`src/rtl/logic_pipe.sv`:
```
// rtl/logic_pipe.sv - two-stage pipelined bitwise logic unit with stall/flush
// and a saturating count of retired results.
module logic_pipe #(
  parameter int W     = 8,
  parameter int CNT_W = 8
) (
  input  logic             clk,
  input  logic             reset,
  input  logic [W-1:0]     in_a,
  input  logic [W-1:0]     in_b,
  input  logic [1:0]       in_op,
  input  logic             in_valid,
  input  logic             stall,
  input  logic             flush,
  output logic [W-1:0]     out_result,
  output logic             out_zero,
  output logic             out_valid,
  output logic [CNT_W-1:0] done_cnt
);

  localparam logic [1:0] OP_AND = 2'b00;
  localparam logic [1:0] OP_OR  = 2'b01;
  localparam logic [1:0] OP_XOR = 2'b10;
  localparam logic [CNT_W-1:0] CNT_MAX = {CNT_W{1'b1}};

  logic             s1_valid;
  logic [W-1:0]     s1_a;
  logic [W-1:0]     s1_b;
  logic [1:0]       s1_op;
  logic [W-1:0]     s1_res;

  always_comb begin
    s1_res = '0;
    case (s1_op)
      OP_AND:  s1_res = s1_a & s1_b;
      OP_OR:   s1_res = s1_a | s1_b;
      OP_XOR:  s1_res = s1_a ^ s1_b;
      default: s1_res = ~(s1_a | s1_b);
    endcase
  end

  always_ff @(posedge clk) begin
    if (reset) begin
      s1_valid   <= 1'b0;
      s1_a       <= '0;
      s1_b       <= '0;
      s1_op      <= '0;
      out_result <= '0;
      out_zero   <= 1'b0;
      out_valid  <= 1'b0;
      done_cnt   <= '0;
    end else if (flush) begin
      s1_valid  <= 1'b0;
      out_valid <= 1'b0;
    end else if (!stall) begin
      s1_valid  <= in_valid;
      s1_a      <= in_a;
      s1_b      <= in_b;
      s1_op     <= in_op;
      out_valid <= s1_valid;
      if (s1_valid) begin
        out_result <= s1_res;
        out_zero   <= (s1_res == '0);
      end
      // The result leaving S2 on this edge retires; a stalled one waits here.
      if (out_valid && done_cnt != CNT_MAX) begin
        done_cnt <= done_cnt + 1'b1;
      end
    end
  end

endmodule
```
`config.mk`:
```
export PLATFORM = ihp-sg13g2
export DESIGN_NAME = logic_pipe
export DESIGN_NICKNAME = d
export VERILOG_FILES = /design/src/rtl/logic_pipe.sv
export SDC_FILE = /design/constraint.sdc
export NUM_CORES = 1
export LEC_CHECK = 0
export BUFFER_PORTS_ARGS = -buffer_cell sg13g2_buf_2
export CAP_MARGIN = 5
export CORE_MARGIN = 25
export CORE_UTILIZATION = 49
export DETAILED_ROUTE_END_ITERATION = 8
export GPL_ROUTABILITY_DRIVEN = 0
export PLACE_DENSITY = 0.72
export SYNTH_ARGS = -nofsm -noshare
export SYNTH_HDL_FRONTEND = slang
export SYNTH_SLANG_ARGS = --single-unit
```
`constraint.sdc`:
```
create_clock -name clk -period 1.19 [get_ports clk]
set_clock_uncertainty 0.1 [all_clocks]
set_input_delay 0.0595 -clock clk [delete_from_list [all_inputs] [get_ports clk]]
set_output_delay 0.0595 -clock clk [all_outputs]
set_load 0.02 [all_outputs]
```
After elaboration in Yosys (flattened, before gate mapping)
Cells that the tools add are included.

operators by class
  reductions and logical operators = 7
  equal/unequal tests = 3
  $add $sub $neg = 1
  muxes and demuxes = 1
  bitwise operators = 6

operators by type and width
  operator               count
  $pmux W8 S3            1
  $add A8 B1 Y8 const B  1
  $and A8 B8 Y8          1
  $logic_not A8 Y1       1
  $ne A8 B8 Y1 const B   1
  $not A8 Y8             1
  $or A8 B8 Y8           1
  $xor A8 B8 Y8          1
  $reduce_and A3 Y1      2
  $eq A2 B1 Y1 const B   1
  $eq A2 B2 Y1 const B   1
  $logic_not A2 Y1       1
  $not A1 Y1             2
  $reduce_and A2 Y1      1
  $reduce_or A2 Y1       1
  $logic_and A1 B1 Y1    1

word-level totals
  input port bits = 23
  bits in registers = 37
  output and inout bits = 18

Longest topological paths before layout
Gate-level depths: netlist of run 1.

  depth after elaboration = 4
  gate-level depth with buffers = 8
  depth with buffers taken out = 6

Worst setup path before layout of run 1
Ideal clock, no wire load.

  kind = reg-to-reg
  from = register done_cnt[1]
  to = register done_cnt[3]
  clock period less this slack = 1166 ps
  library setup time = 124 ps
  cell stages (with the launch flop) = 8
  data required time = 966 ps
  path slack = 24 ps
  data arrival time = 942 ps
  cell sequence = dfrbpq_1 and4_1 nand4_1 and2_1 buf_2 nand4_1 xor2_1 nor2_1

between the ends
  longest elaborated chain between the ends = 3
  elaborated cells between the ends (all ways) = 4
  classes of those cells = add/sub: 1; eq/ne: 1; reduce/logical: 2

ends and longest elaborated chain
  element                                                                RTL line  RTL
  start: declaration                                                     18        output logic [CNT_W-1:0] done_cnt
  start signal: assignment                                               67        done_cnt <= done_cnt + 1'b1;
  parallel branches: the longest is 3 deep, another holds $add A8 B1 Y8  n/a

Parallel ways; which one is timed is not known.
A chain may end at the register's enable or synchronous reset.

Worst setup path after layout of run 1
  from = register s1_a[0]
  to = register out_zero

between the ends
  longest elaborated chain between the ends = 4
  elaborated cells between the ends (all ways) = 6
  classes of those cells = mux: 1; bitwise: 4; reduce/logical: 1

ends and longest elaborated chain
  element                   RTL line  RTL
  start: declaration        27        logic [W-1:0] s1_a;
  start signal: assignment  57        s1_a <= in_a;
  $or A8 B8 Y8              36, 38
  $not A8 Y8                38        default: s1_res = ~(s1_a | s1_b);
  $pmux W8 S3 *             34        case (s1_op)
  $logic_not A8 Y1 *        63        out_zero <= (s1_res == '0);
  end signal: assignment    63
  end: declaration          16        output logic out_zero,

Every way passes the cells marked *; elsewhere a longest branch is shown, timed or not.

==> metrics.md, run 1 <==
| Metric | Value |
|---|---|
| Status | complete, no violations |
| Final slew viol count | 0 |
| Netlist cell types | 30 |
| RSZ-0062 raised after global routing | yes |
| Max Clock Freq | 0.849 GHz |
| Root Buffer | buf_4 |
| CP max stage cell | dfrbpq_1 |
| Reg-to-reg critical path startpoint | s1_a[0] |
| Area delta synth->final | 31.6% |
| CP required | 1200 ps |
| Post-layout min period | 1180 ps |
| Sw Share | roughly 16% |
| Cell chain of the critical path | nand2_1 -> or3_1 -> a21oi_1 -> o21ai_1 -> a22oi_1 -> a21o_1 |
| Layout cell share with drive strength beyond 1 | approximately 17% |
| GRT Overall Usage | 5.68% |
| Crit path arrival time | 1190 ps |
| Critical path's largest stage delay | 260 ps |
| Leak | roughly 190 nW |
| Wire length on Metal2 | 4420 um |
| Placed Cells | 358 |
| DRT iter0 DRCs | 138 |
| Rows | 23 |
| Initial antenna violation count | 0 |
| Wire length on Metal3 | 3050 um |
| Worst skew pair latency | 220 ps |
| Worst hold start | flush |
| Number of max-fanout violations in the final report | 0 |
| Avg Vias per Cell | approximately 5.2 |
| Hold Path Class | in2reg |
| Final setup vio count | 0 |
| Synth Warn # | 1 |
| CTS Sinks | 37 |
| Largest net degree at the start of global routing | 9 |
| IO Port Bufs | 40 |
| Final non-filler cell total | between 300 and 400 |
| Detailed Place HPWL | 5920 um |
| Starting density of the core | 51.0% |
| Slew HR | 92.8% |
| Iteration count of the initial detailed-routing pass | 4 |
| CTS tree | done |
| Combinational power share | a little under a tenth |
| Post-Synthesis Cells | ~270 |
| Int Pwr | 0.00212 W |
| Die Y-Extent | about 140 um |
| GRT Max-Usage Layer | Metal2 |
| CTS max path bufs | 2 |
| Worst Path Max Fanout | 6 |
| Core ar. | 7720 um2 |
| Avg Synthesized Cell Area | about 15 um2 |
| Period utilization | 98.9% |
| Nets | between 400 and 500 |
| Worst setup EP type | flop |
| Metal3 GRT Util | 8.06% |
| Die X-Extent | between 100 and 150 um |
| WS Path Type | reg2reg |
| Total number of vias | 2,042 |
| Clock slew at reported path FFs | 40 ps |
| Post-synthesis sequential area ratio | 46.1% |
| Diodes inserted | 0 |
| DP Area | 4610 um2 |
| Crit-path leading delay family | compound AO/OA/AOI/OAI gates |
| Worst setup path start | s1_a[0] |
| Register share of total power | 68.6% |
| Design area | 5180 um2 |
| Tapcells | 0 |
| Max-Cap Viols | 0 |
| Syn Std Cell Area | 3930 um2 |
| PD cells | 489 nW/um2 |
| H-tree depth | 3 |
| DIE AREA | 19,500 um2 |
| Routed WL | 7590 um |
| Startpoint Class | flop |
| GR Util Metal4 | 0.0234% |
| Worst Path Buf+Inv | 0 |
| Metal2 Use GR | 15.5% |
| Switching power | 0.000413 W |
| Multi-input gate area | 1870 um2 |
| Grt total ovfl | 0 |
| Routed Metal4 length | 115 um |
| WL/cell | 19.4 um |
| Number of global-route vias before repair | 2,140 |
| Register area | roughly 1800 um2 |
| CTS buffer count | 9 |
| Maximum VDD drop | roughly 0.0055 V |
| Detail Route Antenna Nets | 0 |
| DRC | 0 |
| Final Hold Fails | 0 |
| Count of boundary I/O pins | 41 |
| Least-Margin Pin Slew | 181 ps |
| Fill count | 400 |
| Post CTS Setup Buffer Count | 0 |
| First-pass GRT wire length | approximately 13,000 um |
| Clk pwr share | 22.3% |
| Yosys reg bits | 37 |
==> kinds of logic (layout without fill, tap and decap cells) <==
family | after synthesis | in the layout | share of synthesized area, %
compound gates | 72 | 72 | 17.6
xor+xnor | 14 | 14 | 5.17
buf+inv | 26 | 116 | 6.55
flops | 37 | 37 | 46.1
mux | 2 | 2 | 0.923
other cells | 1 | 37 | 0.185
simple gates | 114 | 114 | 23.5
==> routing by layer <==
layer / share of wire [%] / vias up
Metal1: - / 1137
Metal2: 58 / 870
Metal3: 40 / 35
Metal4: 1.5 / 0
Metal5: 0 / -
==> power groups by stage <==
stage          combinational [W]  clock, W  sequential, W
3_5_place_dp            0.000176         0        0.00176
2_1_floorplan           0.000129         0        0.00175
3_3_place_gp            0.000173         0        0.00175
5_1_grt                 0.000258  0.000635        0.00174
6_report                0.000230  0.000566        0.00174
4_1_cts                 0.000220  0.000585        0.00174
==> stage by stage <==
stage               util, %  power, W  setup slack (ps)  setup TNS (ps)  hold WS, ps
detailed placement     59.8   0.00193             -92.4           -94.3          111
global route           67.1   0.00263             -48.0           -59.7         56.8
global placement       59.8   0.00193             -16.2           -16.2          111
floorplan                 -   0.00188              24.0               0         18.2
finish                 67.1   0.00253              12.8               0         53.5
CTS                    66.4   0.00254              12.3               0         40.7
==> Yosys cell counts <==
master / count / area share (%)
nor4_1: 2 / 0.55
a22oi_1: 1 / 0.28
or3_1: 2 / 0.65
a221oi_1: 4 / 1.5
nor3_1: 6 / 1.4
a21oi_1: 42 / 9.7
buf_1: 11 / 2.0
o21ai_1: 21 / 4.8
and2_1: 7 / 1.6
buf_16: 1 / 1.2
or2_1: 1 / 0.23
buf_8: 1 / 0.60
buf_4: 1 / 0.37
nand3_1: 7 / 1.6
nand4_1: 2 / 0.55
xnor2_1: 2 / 0.74
mux2_1: 2 / 0.92
nor2_2: 1 / 0.28
buf_2: 8 / 1.8
dfrbpq_1: 37 / 46
inv_1: 4 / 0.55
tiehi: 1 / 0.18
xor2_1: 12 / 4.4
nor2_1: 21 / 3.9
nand2_1: 58 / 11
and4_1: 1 / 0.37
nor2b_1: 4 / 0.92
nand2b_1: 1 / 0.23
a21o_1: 4 / 1.3
nor4_2: 1 / 0.55
==> worst paths after layout <==
check,cells after the start,to,slack (ps)
worst max-delay path,6,out_zero,10
worst min-delay path,5,s1_b[5],50
worst max register to register,6,out_zero,10
worst min register to register,2,out_result[6],190
==> area by class of cell <==
| cell class | instances | share of cell area [%] |
|---|---|---|
| Multi-Input combinational cell | 202 | 36.2 |
| Sequential cell | 37 | 35.1 |
| Timing Repair Buffer | 100 | 20.3 |
| Tie cell | 37 | 5.19 |
| Clock buffer | 9 | 2.52 |
| Inverter | 4 | 0.420 |
| Clock inverter | 3 | 0.315 |
==> registers in the layout, indices dropped and copies added, names as in the netlist <==
name	count
s1_valid	1
s1_a	8
out_valid	1
out_result	8
s1_b	8
out_zero	1
done_cnt	8
s1_op	2
==> what timing repair did <==
item                                   in CTS  in global routing
gates cloned                                0                  0
resized for setup                           3                 12
endpoints found under the hold margin      23                  0
pin swaps                                   0                  6
setup endpoints to repair                   2                 11
hold buffers                               22                  0
==> worst min-delay path: stages <==
cell,delay [ps]
buf_2,70
nor2_2,30
buf_1,90
nand2_1,50
a21oi_1,50
==> cells in the final DEF, fill, tap and decap left out <==
| cell | netlist | routed |
|---|---|---|
| a22oi_1 | 1 | 1 |
| or3_1 | 2 | 2 |
| buf_8 | 1 | 1 |
| nand4_1 | 2 | 2 |
| nor2_2 | 1 | 1 |
| dfrbpq_1 | 37 | 35 |
| and4_1 | 1 | 1 |
| nand3_1 | 7 | 7 |
| xor2_1 | 12 | 12 |
| a221oi_1 | 4 | 4 |
| a21oi_2 | 0 | 1 |
| and2_2 | 0 | 1 |
| tiehi | 1 | 37 |
| a21oi_1 | 42 | 41 |
| buf_1 | 11 | 26 |
| xnor2_1 | 2 | 2 |
| inv_1 | 4 | 7 |
| nor2b_1 | 4 | 4 |
| or2_1 | 1 | 1 |
| dfrbpq_2 | 0 | 2 |
| o21ai_1 | 21 | 21 |
| a21o_1 | 4 | 4 |
| nand2b_1 | 1 | 1 |
| dlygate4sd3_1 | 0 | 22 |
| nor4_1 | 2 | 1 |
| mux2_1 | 2 | 2 |
| buf_2 | 8 | 48 |
| nor4_2 | 1 | 2 |
| buf_4 | 1 | 12 |
| nor3_1 | 6 | 6 |
| nor2_1 | 21 | 21 |
| and2_1 | 7 | 6 |
| nand2_1 | 58 | 58 |
(Power assumes the default switching activity.)
==> inputs of run 2 (changes only) <==
ABC_AREA = 1   (was unset)
PLACE_DENSITY = 0.73   (was 0.72)
==> metrics.md, run 2 <==
| Metric | Value |
|---|---|
| Final Hold Fails | 0 |
| Cell chain of the critical path | nand2_2 -> nor3_2 -> nand2_2 -> nor3_2 -> nand2_2 -> nand2_2 -> nand2_1 -> a21oi_2 |
| Number of max-fanout violations in the final report | 0 |
| Critical path's largest stage delay | 200 ps |
| Final core utilization | between 60% and 70% |
| CTS max path bufs | 2 |
| Worst skew pair latency | 220 ps |
| Worst setup EP type | flop |
| Netlist cell types | 24 |
| Metal2 Use GR | 14.2% |
| Area delta synth->final | 35.1% |
| WL/cell | between 15 and 20 um |
| Post-Synthesis Cells | around 260 |
| Commonest non-fill, non-tap cell in the layout | nand2_1 |
| Least-Margin Pin Slew | 231 ps |
| Diodes inserted | 0 |
| Crit-path most repeated cell | nand2_2 |
| Startpoint Class | flop |
| Post-layout min period | 1150 ps |
| Total number of vias | 1,894 |
| Status | complete, no violations |
| Initial antenna violation count | 0 |
| Root Buffer | buf_4 |
| Clk pwr share | 21.9% |
| WS Path Type | reg2reg |
| Combinational power share | 10.0% |
| Detail Route Antenna Nets | 0 |
| Number of global-route vias before repair | 1,949 |
| Post-synthesis sequential area ratio | roughly half |
| Multi-input gate area | 1550 um2 |
| Most frequent cells in the layout | 64 x nand2_1, 42 x buf_2, 37 x tiehi, 35 x dfrbpq_1, 34 x inv_1 |
| Synth top area share | 49.8% |
| Core ar. | 7110 um2 |
| Clock slew at reported path FFs | 40 ps |
| R2R depth | 8 |
| Top_reg_cell synth | dfrbpq_1 |
| Yosys reg bits | 37 |
| RSZ-0062 raised after global routing | yes |
| Synth top area cells | dfrbpq_1 50%, nand2_1 13%, a21oi_1 8.0% |
| Synth Warn # | 1 |
| Count of boundary I/O pins | between 40 and 50 |
| Largest net degree at the start of global routing | 9 |
| GRT Max-Usage Layer | Metal2 |
| H-tree depth | 3 |
| Grt total ovfl | 0 |
| DIE AREA | 18,600 um2 |
| Register area | 1820 um2 |
| Switching power | 0.000437 W |
| Maximum VDD drop | 0.00478 V |
| CTS Sinks | 37 |
| Tapcells | 0 |
| Starting density of the core | 51.3% |
| DRC | 0 |
| Yosys top cell by area | dfrbpq_1 |
| Register share of total power | 68.1% |
| Avg Vias per Cell | 4.95 |
| CTS buffer count | 9 |
| IO Port Bufs | 40 |
| Leak | 164 nW |
| GRT Overall Usage | 5.57% |
| Top cells by count, synth | 66 x nand2_1, 37 x dfrbpq_1, 32 x a21oi_1 |
| First-pass GRT wire length | 11,500 um |
| Fill count | between 300 and 400 |
| Iteration count of the initial detailed-routing pass | 4 |
| Crit path arrival time | approximately 1100 ps |
| Max-Cap Viols | 0 |
| Sw Share | about 17% |
| Period utilization | between 90% and 100% |
| GR Util Metal4 | 0.101% |
| Final slew viol count | 0 |
| CP max stage cell | dfrbpq_2 |
| Nets | 405 |
| PD cells | ~520 nW/um2 |
| DRT iter0 DRCs | 140 |
| Detailed Place HPWL | 5320 um |
| CTS tree | done |
| Most frequent cell after synthesis | nand2_1 |
| CP required | 1180 ps |
| Worst Slack Setup Final | 35.7 ps |
| Hold Path Class | in2reg |
| Metal3 GRT Util | 8.64% |
| Slew HR | 90.8% |
| Pre-CTS setup slack | 45.8 ps |
| Max Clock Freq | 0.866 GHz |
| Rows | 22 |
| Int Pwr | 0.00214 W |
| Worst Path Max Fanout | 6 |
| Final setup vio count | 0 |
| DP Area | 4370 um2 |
| Avg Synthesized Cell Area | 14.1 um2 |
| Die Y-Extent | 136 um |
| Design area | between 4000 and 5000 um2 |
| Die X-Extent | 136 um |
| Syn Std Cell Area | between 3000 and 4000 um2 |
| Layout cell share with drive strength beyond 1 | 20.1% |
| Routed WL | 7270 um |
| Hold depth | 3 |
run 2: cell types whose count changed after synthesis, moves of 4 or more:
cell	change
a21oi_1	-10
and2_1	-7
xor2_1	-11
buf_2	-6
inv_1	+27
nand2_1	+8
nor3_1	-6
a21oi_2	+4
o21ai_1	+9
nor2_1	-5
buf_1	-6
nand2_2	+6
run 2: final cells by class:
type	instances	area share [%]
clock inverter	3	0.332
clock buffer	9	2.65
sequential	37	36.9
tie	37	5.46
inverter	34	4.02
timing repair buffer	86	19.1
multi-input combinational	177	31.6
run 2: routing by layer:
metal   routed length [um]  vias up
Metal1                   -     1066
Metal2                4120      797
Metal3                3000       31
Metal4                 146        0
Metal5                   0        -
run 2: stage by stage:
stage | cells | hold WS [ps] | setup TNS (ps) | power (W)
after floorplan | 294 | 58.0 | 0 | 0.00191
after global placement | 344 | 126 | 0 | 0.00198
after detailed placement | 344 | 127 | 0 | 0.00198
after CTS | 378 | 13.0 | 0 | 0.00259
after global routing | 383 | 23.6 | -180 | 0.00268
final | 383 | 26.1 | 0 | 0.00258
run 2: final timing paths:
| path | start | endpoint | slack, ps |
|---|---|---|---|
| setup reg to reg | done_cnt[1] | done_cnt[3] | 40 |
| hold / removal | flush | out_zero | 30 |
| setup / recovery | done_cnt[1] | done_cnt[3] | 40 |
| hold reg to reg | s1_b[0] | s1_b[0] | 210 |
run 2: cell families (layout without fill, tap and decap cells):
| kind of cell | Yosys count | in the layout | share of synthesized area (%) |
|---|---|---|---|
| flops | 37 | 37 | 49.8 |
| other cells | 1 | 37 | 0.199 |
| buf+inv | 43 | 132 | 7.72 |
| xor+xnor | 3 | 3 | 1.20 |
| compound gates | 68 | 68 | 17.8 |
| simple gates | 106 | 106 | 23.4 |
run 2: worst max-delay path, delay by kind of cell, from the launching register on:
| kind | cells | cell delay, ps |
|---|---|---|
| AOI/OAI and AO/OA | 1 | 70 |
| and+or+nand+nor | 7 | 650 |
| DFF | 1 | 200 |
run 2: what timing repair did:
| action | in CTS | in global routing |
|---|---|---|
| endpoints found under the setup margin | 0 | 7 |
| hold endpoints to repair | 20 | 0 |
| hold buffers | 22 | 0 |
| gates resized for setup | 0 | 5 |
| setup buffers | 0 | 5 |
run 2: power by group through the flow:
stage               registers (W)  clock network (W)  logic (W)
CTS                       0.00175           0.000584   0.000250
global route              0.00176           0.000635   0.000290
floorplan                 0.00177                  0   0.000134
detailed placement        0.00177                  0   0.000208
global placement          0.00177                  0   0.000203
finish                    0.00176           0.000564   0.000257
==> inputs of run 3 (changes only) <==
REMOVE_ABC_BUFFERS = 1   (was unset)
clock period = 1.1 ns   (was 1.19 ns; I/O delays follow)
==> metrics.md, run 3 (same netlist as run 2, synthesis figures left out) <==
| Metric | Value |
|---|---|
| Status | complete, no violations |
| Register share of total power | between 60% and 70% |
| CTS buffer count | 9 |
| CTS tree | done |
| Routed WL | between 6000 and 7000 um |
| Hold slack | 21.6 ps |
| First-pass GRT wire length | between 10,000 and 15,000 um |
| Least-Margin Pin Slew | 215 ps |
| Pwr Total | 0.00280 W |
| Die Y-Extent | 136 um |
| Initial antenna violation count | 0 |
| RSZ-0062 raised after global routing | yes |
| Final slew viol count | 0 |
| Clock slew at reported path FFs | 40 ps |
| Nets | 412 |
| WL/cell | 17.8 um |
| Final Hold Fails | 0 |
| Worst skew pair latency | 220 ps |
| Layout cell share with drive strength beyond 1 | 21.8% |
| Reg-to-reg critical path startpoint | done_cnt[1] |
| CTS max path bufs | 2 |
| Detailed Place HPWL | about 5300 um |
| Number of max-fanout violations in the final report | 0 |
| Placed Cells | 350 |
| Area delta synth->final | 38.7% |
| Tapcells | 0 |
| DRT iter0 DRCs | ~110 |
| Worst setup EP type | flop |
| CP required | around 1100 ps |
| Detail Route Antenna Nets | 0 |
| Post-layout min period | 1080 ps |
| Slew HR | 91.4% |
| Switching power | between 0.0004 and 0.0005 W |
| CTS Sinks | 37 |
| Count of boundary I/O pins | 41 |
| IO Port Bufs | 40 |
| DRC | 0 |
| Total number of vias | 1,895 |
| GRT Overall Usage | 5.47% |
| Startpoint Class | flop |
| Leak | 161 nW |
| R2R Setup Slk | 20 ps |
| Sw Share | 17.0% |
| Max-Cap Viols | 0 |
| Commonest non-fill, non-tap cell in the layout | nand2_1 |
| Hold Path Class | in2reg |
| R2r endpoint | done_cnt[0] |
| WS Path Type | reg2reg |
| Final non-filler cell total | between 300 and 400 |
| Grt total ovfl | 0 |
| Int Pwr | between 0.002 and 0.0025 W |
| Avg Vias per Cell | 4.86 |
| Largest net degree at the start of global routing | 9 |
| Worst Path Max Fanout | 6 |
| Hold depth | 3 |
| H-tree depth | 3 |
| Iteration count of the initial detailed-routing pass | 4 |
| DIE AREA | between 15,000 and 20,000 um2 |
| Pre-CTS setup slack | 37.2 ps |
| Diodes inserted | 0 |
| Worst hold start | stall |
| Max Clock Freq | 0.925 GHz |
| PD cells | around 550 nW/um2 |
| Crit path arrival time | 1080 ps |
| Rows | 22 |
| Combinational power share | 10.3% |
| Number of global-route vias before repair | 2,004 |
| Final setup vio count | 0 |
| Clk pwr share | 21.9% |
| Hold path endpoint | s1_b[6] |
| Maximum VDD drop | 0.00412 V |
| Root Buffer | buf_4 |
| Period utilization | 98.2% |
| Starting density of the core | 51.3% |
| R2R depth | 8 |
| Die X-Extent | ~140 um |
| Most frequent cells in the layout | 63 x nand2_1, 44 x buf_2, 37 x tiehi, 35 x dfrbpq_1, 34 x inv_1 |
| Worst Slack Setup Final | 19.3 ps |
| Core ar. | a little over 7000 um2 |
==> run 3: per-layer routing <==
layer / GRT usage (%) / routed length (um)
Metal5: 0 / 0
Metal4: 0 / 43
Metal3: 8.15 / 2850
Metal2: 14.5 / 4050
==> run 3: power groups by stage <==
| stage | Combinational, W | Sequential (W) | Clock [W] |
|---|---|---|---|
| finish | 0.000288 | 0.00190 | 0.000613 |
| CTS | 0.000281 | 0.00189 | 0.000635 |
| detailed placement | 0.000234 | 0.00192 | 0 |
| floorplan | 0.000131 | 0.00192 | 0 |
| global route | 0.000325 | 0.00190 | 0.000689 |
| global placement | 0.000228 | 0.00192 | 0 |
==> run 3: metrics by stage <==
stage / TNS, ps / util (%) / cell area (um2)
after detailed placement: 0 / 62.7 / 4450
after global routing: -180 / 71.1 / 5050
after CTS: 0 / 70.3 / 4990
final: 0 / 71.1 / 5050
after floorplan: -18.5 / - / 3820
after global placement: 0 / 62.7 / 4450
==> run 3: repair_timing <==
action,CTS,global route
hold buffers,24,0
resized for setup,0,9
setup buffers,0,4
endpoints found under the setup margin,0,7
hold endpoints to repair,21,0
==> run 3: cell type report <==
type / instances / area, um2
tie cells: 37 / 269
inverters: 34 / 198
repair buffers: 93 / 1050
multi-input cells: 177 / 1570
fillers: 346 / 2050
clock inverters: 3 / 16.3
clock buffers: 9 / 131
flip-flops and latches: 37 / 1820
==> run 3: worst max path at each step <==
stage / cells after the start / startpoint / end / slack (ps)
4_1_cts: 10 / s1_op[0] / out_zero / 30
3_5_place_dp: 9 / done_cnt[1] / done_cnt[4] / 40
3_3_place_gp: 10 / s1_op[0] / out_zero / 70
5_1_grt: 8 / done_cnt[1] / done_cnt[0] / -40
6_report: 8 / done_cnt[1] / done_cnt[0] / 20
2_1_floorplan: 8 / done_cnt[0] / done_cnt[0] / -5
==> run 3: critical path: stages (launching register included) <==
cell and delay, ps:
dfrbpq_2 190, nand2_2 60, nor3_2 100, nand2_2 90, nor3_2 120, nand2_2 60
nand2_2 70, nand2_1 80, a21oi_2 70
